## src/rtl/uart_wb_initiator.sv

```systemverilog
// rtl/uart_wb_initiator.sv - Wishbone initiator exposing a SiFive-layout UART as TX/RX byte streams
// Optional RX path enabled by defining UART_INITIATOR_RX_EN.
module uart_wb_initiator #(
    parameter int unsigned CLOCK_FREQ_HZ = 10000000,
    parameter int unsigned BAUD_RATE     = 115200,
    parameter int unsigned DIV_INIT      = CLOCK_FREQ_HZ / BAUD_RATE - 1,
    parameter bit          NSTOP         = 1'b0,
    parameter int unsigned ACK_TIMEOUT   = 255
) (
    input  logic        CLK_I,
    input  logic        RST_I,
    output logic        CYC_O,
    output logic        STB_O,
    output logic        WE_O,
    output logic [2:0]  ADR_O,
    output logic [31:0] DAT_O,
    input  logic [31:0] DAT_I,
    input  logic        ACK_I,
    input  logic [7:0]  tx_data,
    input  logic        tx_valid,
    output logic        tx_ready,
    output logic [7:0]  rx_data,
    output logic        rx_valid,
    input  logic        rx_ready,
    output logic        init_done,
    output logic        bus_error
);

`ifdef UART_INITIATOR_RX_EN
    localparam bit RX_EN = 1'b1;
`else
    localparam bit RX_EN = 1'b0;
`endif

    localparam logic [2:0]  ADR_TXDATA = 3'd0;
    localparam logic [2:0]  ADR_RXDATA = 3'd1;
    localparam logic [2:0]  ADR_TXCTRL = 3'd2;
    localparam logic [2:0]  ADR_RXCTRL = 3'd3;
    localparam logic [2:0]  ADR_DIV    = 3'd6;
    localparam logic [15:0] TO_LAST    = 16'(ACK_TIMEOUT - 1);

    typedef enum logic [2:0] {
        INIT_DIV, INIT_TXCTRL, INIT_RXCTRL, IDLE, TX_POLL, TX_WRITE, RX_POLL
    } state_t;

    state_t      state, state_n;
    logic [15:0] to_cnt, to_cnt_n;
    logic        cyc_n, we_n;
    logic [2:0]  adr_n;
    logic [31:0] dat_n;
    logic [7:0]  tx_byte, tx_byte_n;
    logic        tx_ready_n, bus_error_n, init_done_n;
    logic        last_served, last_served_n;
    logic        rx_valid_q;
    logic [7:0]  rx_data_q;
    logic        ack, timeout;

    assign STB_O   = CYC_O;
    assign ack     = CYC_O & ACK_I;
    // Expires on the edge that would bring the wait count to ACK_TIMEOUT.
    assign timeout = CYC_O & ~ACK_I & (to_cnt == TO_LAST);

    always_ff @(posedge CLK_I or negedge RST_I) begin
        if (!RST_I) begin
            state     <= INIT_DIV;
            CYC_O     <= 1'b0;
            WE_O      <= 1'b0;
            ADR_O     <= 3'd0;
            DAT_O     <= 32'd0;
            to_cnt    <= 16'd0;
            tx_byte   <= 8'd0;
            tx_ready  <= 1'b0;
            bus_error <= 1'b0;
            init_done <= 1'b0;
        end else begin
            state     <= state_n;
            CYC_O     <= cyc_n;
            WE_O      <= we_n;
            ADR_O     <= adr_n;
            DAT_O     <= dat_n;
            to_cnt    <= to_cnt_n;
            tx_byte   <= tx_byte_n;
            tx_ready  <= tx_ready_n;
            bus_error <= bus_error_n;
            init_done <= init_done_n;
        end
    end

    always_comb begin
        state_n       = state;
        last_served_n = last_served;
        tx_byte_n     = tx_byte;
        case (state)
            INIT_DIV:    if (ack) state_n = INIT_TXCTRL;
            INIT_TXCTRL: if (ack) state_n = INIT_RXCTRL;
            INIT_RXCTRL: if (ack) state_n = IDLE;
            IDLE: begin
                // last_served=1 means RX went last, so TX wins a tie.
                if (RX_EN && !rx_valid_q && (!tx_valid || !last_served)) begin
                    state_n       = RX_POLL;
                    last_served_n = 1'b1;
                end else if (tx_valid) begin
                    state_n       = TX_POLL;
                    last_served_n = 1'b0;
                end
            end
            TX_POLL: begin
                if (ack) begin
                    if (DAT_I[31]) begin
                        state_n = IDLE;
                    end else begin
                        state_n   = TX_WRITE;
                        tx_byte_n = tx_data;
                    end
                end else if (timeout) begin
                    state_n = IDLE;
                end
            end
            TX_WRITE, RX_POLL: if (ack || timeout) state_n = IDLE;
            default: state_n = INIT_DIV;
        endcase
    end

    always_comb begin
        cyc_n    = CYC_O;
        we_n     = WE_O;
        adr_n    = ADR_O;
        dat_n    = DAT_O;
        to_cnt_n = 16'd0;
        if (CYC_O) begin
            if (ack || timeout) begin
                cyc_n = 1'b0;
                we_n  = 1'b0;
                adr_n = 3'd0;
                dat_n = 32'd0;
            end else begin
                to_cnt_n = to_cnt + 16'd1;
            end
        end else if (state != IDLE) begin
            cyc_n = 1'b1;
            case (state)
                INIT_DIV:    begin we_n = 1'b1; adr_n = ADR_DIV;    dat_n = {16'b0, 16'(DIV_INIT)}; end
                INIT_TXCTRL: begin we_n = 1'b1; adr_n = ADR_TXCTRL; dat_n = {30'b0, NSTOP, 1'b1};   end
                INIT_RXCTRL: begin we_n = 1'b1; adr_n = ADR_RXCTRL; dat_n = {31'b0, RX_EN};         end
                TX_POLL:     begin we_n = 1'b0; adr_n = ADR_TXDATA; dat_n = 32'd0;                  end
                TX_WRITE:    begin we_n = 1'b1; adr_n = ADR_TXDATA; dat_n = {24'b0, tx_byte};       end
                RX_POLL:     begin we_n = 1'b0; adr_n = ADR_RXDATA; dat_n = 32'd0;                  end
                default:     cyc_n = 1'b0;
            endcase
        end
        tx_ready_n  = (state == TX_WRITE) && ack;
        bus_error_n = timeout;
        init_done_n = init_done || ((state == INIT_RXCTRL) && ack);
    end

`ifdef UART_INITIATOR_RX_EN
    // A poll is only issued with the holding register empty, so load and clear never collide.
    always_ff @(posedge CLK_I or negedge RST_I) begin
        if (!RST_I) begin
            last_served <= 1'b0;
            rx_valid_q  <= 1'b0;
            rx_data_q   <= 8'd0;
        end else begin
            last_served <= last_served_n;
            if ((state == RX_POLL) && ack && !DAT_I[31]) begin
                rx_data_q  <= DAT_I[7:0];
                rx_valid_q <= 1'b1;
            end else if (rx_valid_q && rx_ready) begin
                rx_valid_q <= 1'b0;
            end
        end
    end

    logic unused_dat;
    assign unused_dat = &{1'b0, DAT_I[30:8]};
`else
    assign last_served = 1'b0;
    assign rx_valid_q  = 1'b0;
    assign rx_data_q   = 8'd0;

    logic unused_rx;
    assign unused_rx = &{1'b0, DAT_I[30:0], rx_ready, last_served_n};
`endif

    assign rx_valid = rx_valid_q;
    assign rx_data  = rx_data_q;

endmodule

```

## config.mk

```make
export PLATFORM = asap7
export DESIGN_NAME = uart_wb_initiator
export DESIGN_NICKNAME = d
export VERILOG_FILES = /design/src/rtl/uart_wb_initiator.sv
export SDC_FILE = /design/constraint.sdc
export NUM_CORES = 1
export LEC_CHECK = 0
export ABC_CLOCK_PERIOD_IN_PS = 380
export BUFFER_PORTS_ARGS = -buffer_cell BUFx2_ASAP7_75t_R
export CORE_MARGIN = 2.5
export CORE_UTILIZATION = 40
export CORNER = TC
export DETAILED_ROUTE_END_ITERATION = 10
export PLACE_DENSITY = 0.73
export SETUP_SLACK_MARGIN = 2.0
export SYNTH_ARGS = -nofsm -noshare
export SYNTH_HDL_FRONTEND = slang
export SYNTH_SLANG_ARGS = --single-unit
```

## constraint.sdc

```tcl
# times in ps, capacitances in fF
create_clock -name CLK_I -period 380 [get_ports CLK_I]
set_clock_uncertainty 15 [all_clocks]
set_input_delay 38 -clock CLK_I [delete_from_list [all_inputs] [get_ports CLK_I]]
set_output_delay 38 -clock CLK_I [all_outputs]
set_load 5 [all_outputs]
```

==> flow_summary.rst, run 1 <==
.. list-table::
   :header-rows: 1

   * - Metric
     - Value
   * - HPWL Detailed
     - 541 µm
   * - Effective utilization at floorplan
     - 42.2%
   * - Post-DR vias/cell
     - 5.73
   * - Number of pins with negative max-slew slack in the final report
     - 0
   * - Type of the setup path with the least slack
     - reg -> reg
   * - Ys Warns
     - 1
   * - Class of the most critical hold timing path
     - in -> reg
   * - Number of iterations in the first detailed-routing pass
     - 4
   * - Synth area leaders
     - DFFASRHQNx1_ASAP7_75t_R, BUFx2_ASAP7_75t_R, AND3x1_ASAP7_75t_R
   * - Core Footprint
     - 82.3 µm²
   * - CP Launch Point
     - CYC_O
   * - FP Rows
     - 33
   * - Multi-input logic area
     - 13.4 µm²
   * - Post-synthesis async set-or-reset flop share
     - 100%
   * - Run status
     - complete, no violations
   * - Unique masters post-synth
     - 30
   * - Highest clock rate
     - 3190 MHz
   * - Clock transition at the register clock pins on the worst setup and hold paths after CTS
     - 46 ps
   * - Slack of the worst reg-to-reg path
     - 66 ps
   * - Buffers on Ports
     - 29
   * - Register bit total from synthesis
     - 43
   * - Pin count of the biggest net entering global routing
     - 44
   * - Cell depth of the worst hold path
     - 4
   * - I/O pin count
     - 95
   * - CTS tree
     - done
   * - Root Driver
     - BUFx2_ASAP7_75t_R
   * - Capture instance of the worst register-to-register path
     - tx_byte[7]
   * - DP Cell Count
     - 377
   * - Max cap viols
     - 0
   * - Beginning of the worst hold path
     - tx_data[3]
   * - Worst Reg-to-Reg Cells
     - 4
   * - Via count of the first global-routing pass
     - 2174
   * - DR DRC count
     - 0
   * - Routability Congestion
     - 0.547
   * - Clk sinks
     - 43
   * - Antenna-violating nets left
     - 0
   * - Cell type of the slowest stage on the worst timing path
     - DFFASRHQNx1_ASAP7_75t_R
   * - Post-Synthesis Cell Area
     - 34.8 µm²
   * - Mean post-synth cell area
     - 0.139 µm²
   * - Final sum of negative setup slack
     - 0 ps
   * - Final number of hold-violating endpoints
     - 0
   * - Global-route total usage across every layer
     - 4.06%
   * - Critical-path cell list
     - INVx1 > AND3x1 > NAND2x1 > OA21x2
   * - GRT Residual Overflow
     - 0
   * - Chip height
     - 14.3 µm
   * - Die span in x
     - 14.3 µm
   * - Critical Path End Type
     - register
   * - DRC violation total after the first TritonRoute iteration
     - 62
   * - Worst stage delay on the critical path
     - 107 ps
   * - Final net count
     - 375
   * - Data required time of the worst path
     - 409 ps
   * - Max Root-Sink Buffers
     - 2
   * - Post-synth top area share
     - 46.9%
   * - Minimum clock period
     - 314 ps
   * - Launching point of the worst reg2reg path
     - CYC_O
   * - Final wirelength
     - 690 µm
   * - Headroom to the max-slew limit
     - 37.2%
   * - P_leak
     - 24.6 nW
   * - Pwr/cell area
     - 10700 nW/µm²
   * - Sequential share of the synthesized area
     - 46.9%
   * - Data arrival, critical path
     - 343 ps
   * - CTS Buf Count
     - 5
   * - Post-CTS Resized
     - 0
   * - Sequential cell area
     - 16.3 µm²
   * - FILL cells
     - 452
   * - CTS H-tree depth
     - 2
   * - Area delta synth->final
     - 15.7%
   * - Worst-Margin Slew
     - 201 ps
   * - Peak supply drop
     - 3.09 mV
   * - Commonest register cell after synthesis
     - DFFASRHQNx1_ASAP7_75t_R
   * - Full die area
     - 205 µm²
   * - Fraction of the cycle the final worst path needs
     - 82.6%
   * - Ratio of cells with drive above 1 in the final layout
     - 25.1%
   * - Cell type contributing the most total cell area after synthesis
     - DFFASRHQNx1_ASAP7_75t_R
   * - Routed length per instance
     - 1.74 µm
   * - Worst skew pair latency
     - 57 ps
   * - Type of element launching the critical path
     - register
   * - Final setup violation count
     - 0
   * - Worst Hold End
     - tx_byte[3]
   * - Layout Cells excl Fill
     - 397
   * - Antenna diodes
     - 0
   * - Critical-path maximum fanout
     - 11
   * - Vias post-DR
     - 2276
   * - Unrepaired setup endpoints after global routing
     - false
   * - Post-Syn Instances
     - 250
   * - Wire length of the first global-routing pass
     - 1110 µm
## where the power goes
part / internal (W) / switching [W] / leakage, nW
combinational: 0.0000821 / 0.000121 / 17.4
clock: 0.0000181 / 0.0000491 / 0.699
sequential: 0.000133 / 0.0000263 / 6.51
## per-layer routing
metal / global-route usage [%] / vias to the layer above / wire length [µm]
M4: 1.63 / 42 / 60
M2: 8.75 / 1201 / 250
M1: - / 881 / -
M5: 1.62 / 0 / 41
M7: 0 / - / 0
M3: 7.81 / 152 / 337
M6: 0 / 0 / 0
## kinds of logic (layout without fill, tap and decap cells)
group / Yosys count / count (layout) / share of synthesized area [%]
xor+xnor: 4 / 4 / 1.85
simple gates: 75 / 75 / 19.9
flops: 43 / 43 / 46.9
buf+inv: 76 / 83 / 14.3
other cells: 2 / 76 / 0.252
compound gates: 50 / 50 / 16.8
## flip-flops by register name (all words and copies together), names as in the netlist
signal,cells
ADR_O,3
CYC_O,1
DAT_O,8
WE_O,1
bus_error,1
init_done,1
state,3
to_cnt,16
tx_byte,8
tx_ready,1
## timing repair
| action | 4_1_cts | 5_1_grt |
|---|---|---|
| setup buffers | 0 | 0 |
| hold buffers | 12 | 0 |
| hold endpoints to repair | 42 | 0 |
## layout by cell type (no fill, tap or decap)
cell and n:
OAI21x1_ASAP7_75t_R 10, OA31x2_ASAP7_75t_R 2, AOI221x1_ASAP7_75t_R 1, OAI22x1_ASAP7_75t_R 6, BUFx2_ASAP7_75t_R 46, TIELOx1_ASAP7_75t_R 33
NOR2x1_ASAP7_75t_R 3, INVx6_ASAP7_75t_R 1, INVx1_ASAP7_75t_R 31, XOR2x2_ASAP7_75t_R 4, AOI21x1_ASAP7_75t_R 2, NOR3x1_ASAP7_75t_R 2
AO21x1_ASAP7_75t_R 12, AND4x1_ASAP7_75t_R 2, TIEHIx1_ASAP7_75t_R 43, OA211x2_ASAP7_75t_R 2, AO22x1_ASAP7_75t_R 1, OR4x1_ASAP7_75t_R 8
AO221x1_ASAP7_75t_R 2, BUFx3_ASAP7_75t_R 3, OR2x2_ASAP7_75t_R 5, NAND2x1_ASAP7_75t_R 16, AND2x2_ASAP7_75t_R 6, OR3x1_ASAP7_75t_R 9
INVx4_ASAP7_75t_R 2, DFFASRHQNx1_ASAP7_75t_R 43, AND5x1_ASAP7_75t_R 1, AO21x2_ASAP7_75t_R 2, OR5x1_ASAP7_75t_R 1, OA21x2_ASAP7_75t_R 10
AND3x1_ASAP7_75t_R 22
## worst max-delay path: cells and delay by family, from the launching register on
| family | cells | cell delay (ps) |
|---|---|---|
| and+or+nand+nor | 2 | 101 |
| DFF | 1 | 107 |
| AOI/OAI and AO/OA | 1 | 33 |
| buffers and inverters | 1 | 42 |
## cells in the mapped netlist, drive strengths merged (3+ instances only)
master,instances
OA21,10
NAND2,16
INV,31
OR2,5
NOR2,3
XOR2,4
AO21,14
DFFASRHQN,43
BUF,45
OR3,9
OR4,8
AND2,6
OAI22,6
AND3,22
OAI21,10
## worst max path at each step
stage	cells past startpoint	to	slack, ps
floorplan	7	CYC_O	77
global placement	4	tx_byte[7]	77
detailed placement	4	DAT_O[1]	77
CTS	4	tx_byte[7]	68
global route	4	tx_byte[7]	53
finish	4	tx_byte[7]	66
## final cells by class
cell class                 count  area share, %
clock buffer                   5          0.906
clock inverter                 3          0.725
inverter                      31           3.37
multi-input combinational    129           33.3
sequential                    43           40.5
tap                           66           4.79
tie                           76           8.27
timing repair buffer          44           8.09
## metrics by stage
stage	instance area, µm²	hold slack, ps	power (W)	util (%)	setup WS (ps)
after floorplan	38.0	1.84	0.000347	-	76.5
final	40.2	3.72	0.000429	48.9	66.2
after CTS	40.2	3.55	0.000432	48.9	68.2
after detailed placement	38.7	41.3	0.000364	47.0	77.4
after global placement	38.7	40.9	0.000362	47.0	76.9
after global routing	40.2	1.47	0.000448	48.9	53.4
Power figures use the tool's default switching activity.
==> run 2, diff against run 1 <==
--- a/config.mk
+++ b/config.mk
@@ -5,13 +5,13 @@
 export SDC_FILE = /design/constraint.sdc
 export NUM_CORES = 1
 export LEC_CHECK = 0
-export ABC_CLOCK_PERIOD_IN_PS = 380
+export ABC_CLOCK_PERIOD_IN_PS = 265
 export BUFFER_PORTS_ARGS = -buffer_cell BUFx2_ASAP7_75t_R
 export CORE_MARGIN = 2.5
 export CORE_UTILIZATION = 40
 export CORNER = TC
 export DETAILED_ROUTE_END_ITERATION = 10
-export PLACE_DENSITY = 0.73
+export PLACE_DENSITY = 0.75
 export SETUP_SLACK_MARGIN = 2.0
 export SYNTH_ARGS = -nofsm -noshare
 export SYNTH_HDL_FRONTEND = slang
==> constraint.sdc (replaced) <==
# times in ps, capacitances in fF
create_clock -name CLK_I -period 265 [get_ports CLK_I]
set_clock_uncertainty 15 [all_clocks]
set_input_delay 26.5 -clock CLK_I [delete_from_list [all_inputs] [get_ports CLK_I]]
set_output_delay 26.5 -clock CLK_I [all_outputs]
set_load 5 [all_outputs]
==> flow_summary.rst, run 2 (synthesized netlist as in run 1, its figures left out) <==
.. list-table::
   :header-rows: 1

   * - Metric
     - Value
   * - Critical-path cell list
     - OR4x1 > BUFx3 > OR4x1 > OA21x2 > BUFx6f > AO21x2
   * - Die span in x
     - 14.3 µm
   * - Wire length of the first global-routing pass
     - 1200 µm
   * - Chip height
     - 14.3 µm
   * - Max cap viols
     - 0
   * - Worst skew pair latency
     - 56 ps
   * - Peak supply drop
     - 6.46 mV
   * - Type of element launching the critical path
     - register
   * - Pin count of the biggest net entering global routing
     - 44
   * - Effective utilization at floorplan
     - 42.2%
   * - Number of pins with negative max-slew slack in the final report
     - 0
   * - Worst-Margin Slew
     - 188 ps
   * - Critical-path maximum fanout
     - 5
   * - HPWL Detailed
     - 579 µm
   * - DRC violation total after the first TritonRoute iteration
     - 60
   * - Cell seen most often among critical-path stages
     - OR4x1_ASAP7_75t_R
   * - Class of the most critical hold timing path
     - in -> async
   * - Core Footprint
     - 82.3 µm²
   * - Final wirelength
     - 742 µm
   * - Most frequent standard cell in the layout excluding fill and tap cells
     - BUFx2_ASAP7_75t_R
   * - M3 layer wire length in the routed design
     - 384 µm
   * - Run status
     - complete, but fails checks
   * - Root Driver
     - BUFx2_ASAP7_75t_R
   * - CTS H-tree depth
     - 2
   * - Highest clock rate
     - 3600 MHz
   * - Routability Congestion
     - 0.539
   * - Cell type of the slowest stage on the worst timing path
     - DFFASRHQNx1_ASAP7_75t_R
   * - Type of the setup path with the least slack
     - reg -> reg
   * - Worst Setup Slack, final
     - -12.5 ps
   * - Registers with the highest flip-flop counts
     - to_cnt: 16 flops, DAT_O: 8 flops, tx_byte: 8 flops
   * - Final sum of negative setup slack
     - -79.0 ps
   * - Clock transition at the register clock pins on the worst setup and hold paths after CTS
     - 41 ps
   * - Ratio of cells with drive above 1 in the final layout
     - 34.4%
   * - Total power
     - 0.000667 W
   * - Minimum clock period
     - 278 ps
   * - Clk sinks
     - 43
   * - Area delta synth->final
     - 27.5%
   * - Post-DR vias/cell
     - 5.56
   * - Buffers on Ports
     - 29
   * - Most flop-heavy register
     - to_cnt
   * - Vias post-DR
     - 2436
   * - Violations in the final reports
     - setup timing
   * - Max FFs per register
     - 16
   * - Headroom to the max-slew limit
     - 41.4%
   * - P_leak
     - 31.8 nW
   * - Final number of hold-violating endpoints
     - 0
   * - DR DRC count
     - 0
   * - Antenna diodes
     - 0
   * - Final net count
     - 416
   * - Top library cells by usage in the layout, fill and taps aside
     - BUFx2_ASAP7_75t_R, DFFASRHQNx1_ASAP7_75t_R, TIEHIx1_ASAP7_75t_R
   * - Max Root-Sink Buffers
     - 2
   * - M2 Wirelength
     - 265 µm
   * - Post-Route Hold Slack
     - 1.04 ps
   * - Global-route total usage across every layer
     - 4.38%
   * - Pwr/cell area
     - 15100 nW/µm²
   * - Worst stage delay on the critical path
     - 72 ps
   * - Antenna-violating nets left
     - 0
   * - CTS Buf Count
     - 5
   * - FP Rows
     - 33
   * - Routed length per instance
     - 1.69 µm
   * - Data arrival, critical path
     - 315 ps
   * - Fraction of the cycle the final worst path needs
     - 105%
   * - Routed wire length on M4
     - 65 µm
   * - Critical Path End Type
     - register
   * - Full die area
     - 205 µm²
   * - Via count of the first global-routing pass
     - 2410
   * - Unrepaired setup endpoints after global routing
     - true
   * - Final setup violation count
     - 14
   * - Number of iterations in the first detailed-routing pass
     - 4
   * - I/O pin count
     - 95
   * - Worst Reg-to-Reg Cells
     - 6
   * - GRT Residual Overflow
     - 0
   * - CTS tree
     - done
   * - Data required time of the worst path
     - 302 ps
run 2: cell types whose count changed in the layout (fill, tap and decap cells not counted), moves of 2 or more:
cell and change:
BUFx3_ASAP7_75t_R +30, BUFx2_ASAP7_75t_R +6, BUFx6f_ASAP7_75t_R +5, INVx3_ASAP7_75t_R +2
run 2: timing repair:
action | 4_1_cts | 5_1_grt
cloned | 1 | 0
hold endpoints to repair | 55 | 1
pin swaps | 9 | 10
hold buffers | 19 | 1
setup buffers | 2 | 6
gates resized for setup | 2 | 5
endpoints found under the setup margin | 14 | 40
run 2: worst max-delay path, delay by kind of cell, from the launching register on:
family | cells | cell delay (ps)
and+or+nand+nor | 2 | 83
AOI/OAI and AO/OA | 2 | 58
buffers and inverters | 2 | 45
DFF | 1 | 71
run 2: report_power, final:
group | leakage (nW) | switching, W | internal, W
sequential | 6.51 | 0.0000338 | 0.000190
combinational | 24.7 | 0.000192 | 0.000161
clock | 0.597 | 0.0000653 | 0.0000244
total | 31.8 | 0.000292 | 0.000375
run 2: routing by layer:
| layer | vias up | track usage (%) | part of all wire, % |
|---|---|---|---|
| M7 | - | 0 | 0 |
| M3 | 138 | 9.47 | 52 |
| M6 | 0 | 0 | 0 |
| M2 | 1291 | 8.56 | 36 |
| M4 | 44 | 1.97 | 8.8 |
| M5 | 0 | 1.16 | 3.6 |
| M1 | 963 | - | - |
run 2: layout make-up:
cell class | count | area (µm²)
clock buffers | 5 | 0.365
clock inverters | 3 | 0.233
fillers | 444 | 38.0
inverters | 31 | 1.37
multi-input cells | 129 | 13.7
flip-flops and latches | 43 | 16.3
well taps | 66 | 1.92
tie cells | 76 | 3.32
repair buffers | 85 | 7.04
run 2: stage by stage:
step                      instance area [µm²]  cells  utilization (%)  setup slack [ps]
after floorplan                          38.0    324                -             -34.6
after global placement                   41.1    402             50.0             -2.38
after detailed placement                 41.1    402             50.0             -6.28
after CTS                                43.4    431             52.8             -12.9
after global routing                     44.3    438             53.9             -15.2
final                                    44.3    438             53.9             -12.5
run 2: worst paths after layout:
| check | start | slack [ps] | to |
|---|---|---|---|
| setup reg to reg | to_cnt[5] | -13 | CYC_O |
| setup / recovery | to_cnt[5] | -13 | CYC_O |
| max in group asynchronous | RST_I | 193 | to_cnt[5] |
| hold reg to reg | tx_byte[3] | 38 | DAT_O[3] |
| min in group CLK_I | tx_valid | 6 | state[2] |
| hold / removal | RST_I | 1 | ADR_O[1] |
==> run 3, diff against run 2 <==
--- a/config.mk
+++ b/config.mk
@@ -13,6 +13,7 @@
 export DETAILED_ROUTE_END_ITERATION = 10
 export PLACE_DENSITY = 0.75
 export SETUP_SLACK_MARGIN = 2.0
+export SKIP_CTS_REPAIR_TIMING = 1
 export SYNTH_ARGS = -nofsm -noshare
 export SYNTH_HDL_FRONTEND = slang
 export SYNTH_SLANG_ARGS = --single-unit
==> flow_summary.rst, run 3 (synthesized netlist as in run 1, its figures left out) <==
.. list-table::
   :header-rows: 1

   * - Metric
     - Value
   * - Run status
     - complete, but fails checks
   * - Violations in the final reports
     - setup timing
   * - Routability Congestion
     - 0.539
   * - Top library cells by usage in the layout, fill and taps aside
     - BUFx2_ASAP7_75t_R, DFFASRHQNx1_ASAP7_75t_R, TIEHIx1_ASAP7_75t_R
   * - Routed length per instance
     - 1.70 µm
   * - Registers with the highest flip-flop counts
     - to_cnt: 16 flops, DAT_O: 8 flops, tx_byte: 8 flops
   * - Die span in x
     - 14.3 µm
   * - GRT Residual Overflow
     - 0
   * - Pin count of the biggest net entering global routing
     - 44
   * - Final number of hold-violating endpoints
     - 0
   * - Relative contribution of the clock network to total power
     - 13.6%
   * - HPWL Detailed
     - 579 µm
   * - Worst Setup Slack, final
     - -16.5 ps
   * - Max Root-Sink Buffers
     - 2
   * - Area delta synth->final
     - 26.8%
   * - Full die area
     - 205 µm²
   * - CTS H-tree depth
     - 2
   * - Unrepaired setup endpoints after global routing
     - true
   * - Number of iterations in the first detailed-routing pass
     - 3
   * - Root Driver
     - BUFx2_ASAP7_75t_R
   * - CTS tree
     - done
   * - Worst stage delay on the critical path
     - 70 ps
   * - CTS Buf Count
     - 5
   * - Layout Cells excl Fill
     - 436
   * - Sequential cell fraction of total power
     - 33.9%
   * - Power dissipated by switching net loads
     - 0.000290 W
   * - DRC violation total after the first TritonRoute iteration
     - 79
   * - Fraction of the cycle the final worst path needs
     - 106%
   * - Buffers on Ports
     - 29
   * - Headroom to the max-slew limit
     - 40.7%
   * - Vias post-DR
     - 2434
   * - M3 layer wire length in the routed design
     - 377 µm
   * - Critical Path End Type
     - register
   * - Data arrival, critical path
     - 320 ps
   * - Cell seen most often among critical-path stages
     - OR4x1_ASAP7_75t_R
   * - Cell type of the slowest stage on the worst timing path
     - DFFASRHQNx1_ASAP7_75t_R
   * - Peak supply drop
     - 6.62 mV
   * - Gate power share
     - 52.5%
   * - Type of element launching the critical path
     - register
   * - Critical-path cell list
     - OR4x1 > BUFx3 > OR4x1 > OA21x2 > BUFx6f > AO21x2
   * - Max cap viols
     - 0
   * - FP Rows
     - 33
   * - Via count of the first global-routing pass
     - 2298
   * - Number of pins with negative max-slew slack in the final report
     - 0
   * - Post-Route Hold Slack
     - 1.64 ps
   * - Antenna-violating nets left
     - 0
   * - P_leak
     - 31.3 nW
   * - Internal portion of total power
     - 0.000371 W
   * - Max FFs per register
     - 16
   * - I/O pin count
     - 95
   * - Final sum of negative setup slack
     - -166 ps
   * - Antenna diodes
     - 0
   * - Cell type group with the largest total delay on the critical path
     - simple AND/OR/NAND/NOR gates
   * - Buffers plus inverters on the worst setup path
     - 2
   * - Post-DR vias/cell
     - 5.58
   * - Final wirelength
     - 742 µm
   * - Data required time of the worst path
     - 303 ps
   * - Clk sinks
     - 43
   * - Type of the setup path with the least slack
     - reg -> reg
   * - Routed wire length on M4
     - 60 µm
   * - Most flop-heavy register
     - to_cnt
   * - Placement Cell Area
     - 41.1 µm²
   * - DP Cell Count
     - 402
   * - M2 Wirelength
     - 270 µm
   * - Global-route total usage across every layer
     - 4.21%
   * - Minimum clock period
     - 282 ps
   * - Switching part of the total
     - 43.9%
   * - Critical-path maximum fanout
     - 5
   * - Core Footprint
     - 82.3 µm²
   * - Highest clock rate
     - 3550 MHz
   * - Post-placement setup slack
     - -6.28 ps
   * - DR DRC count
     - 0
   * - Clock transition at the register clock pins on the worst setup and hold paths after CTS
     - 41 ps
   * - Worst-Margin Slew
     - 190 ps
   * - Chip height
     - 14.3 µm
   * - Worst skew pair latency
     - 57 ps
   * - Top Metal Used
     - M5
   * - Pwr/cell area
     - 15000 nW/µm²
   * - Ratio of cells with drive above 1 in the final layout
     - 34.1%
   * - Wire length of the first global-routing pass
     - 1150 µm
   * - Most frequent standard cell in the layout excluding fill and tap cells
     - BUFx2_ASAP7_75t_R
   * - Final setup violation count
     - 19
   * - Class of the most critical hold timing path
     - in -> async
   * - Effective utilization at floorplan
     - 42.2%
   * - Layout Cell Area excl Fill
     - 44.1 µm²
   * - Final net count
     - 414
## run 3: changes by cell type in the layout (fill, tap and decap cells not counted), sizes merged
cell / before / now
BUF: 90 / 88
## run 3: per-stage QoR
stage / total power (W) / util, %
2_1_floorplan: 0.000500 / -
3_3_place_gp: 0.000556 / 50.0
3_5_place_dp: 0.000559 / 50.0
4_1_cts: 0.000647 / 50.7
5_1_grt: 0.000691 / 53.6
6_report: 0.000661 / 53.6
## run 3: worst paths after layout
kind	from	endpoint	slack, ps	depth (start not counted)
worst max register to register	to_cnt[4]	CYC_O	-17	6
worst min-delay path	RST_I	ADR_O[1]	2	2
worst max-delay path	to_cnt[4]	CYC_O	-17	6
worst min register to register	WE_O	WE_O	38	1
min in group CLK_I	tx_valid	state[2]	6	4
max in group asynchronous	RST_I	state[2]	193	2
## run 3: power by group through the flow
stage,combinational [W],sequential (W),clock (W)
floorplan,0.000278,0.000222,0
global placement,0.000327,0.000229,0
detailed placement,0.000330,0.000230,0
CTS,0.000331,0.000224,0.0000924
global route,0.000365,0.000227,0.0000992
finish,0.000347,0.000224,0.0000900
## run 3: cell type report
| cell class | count | area (µm²) |
|---|---|---|
| clock buffer | 5 | 0.365 |
| clock inverter | 3 | 0.233 |
| fill | 441 | 38.2 |
| inverter | 31 | 1.37 |
| multi-input combinational | 129 | 13.7 |
| sequential | 43 | 16.3 |
| tap | 66 | 1.92 |
| tie | 76 | 3.32 |
| timing repair buffer | 83 | 6.81 |
## run 3: metal layers
layer | GRT usage [%] | vias up
M1 | - | 959
M2 | 8.44 | 1300
M3 | 8.61 | 132
M4 | 1.95 | 43
M5 | 1.49 | 0
M6 | 0 | 0
M7 | 0 | -
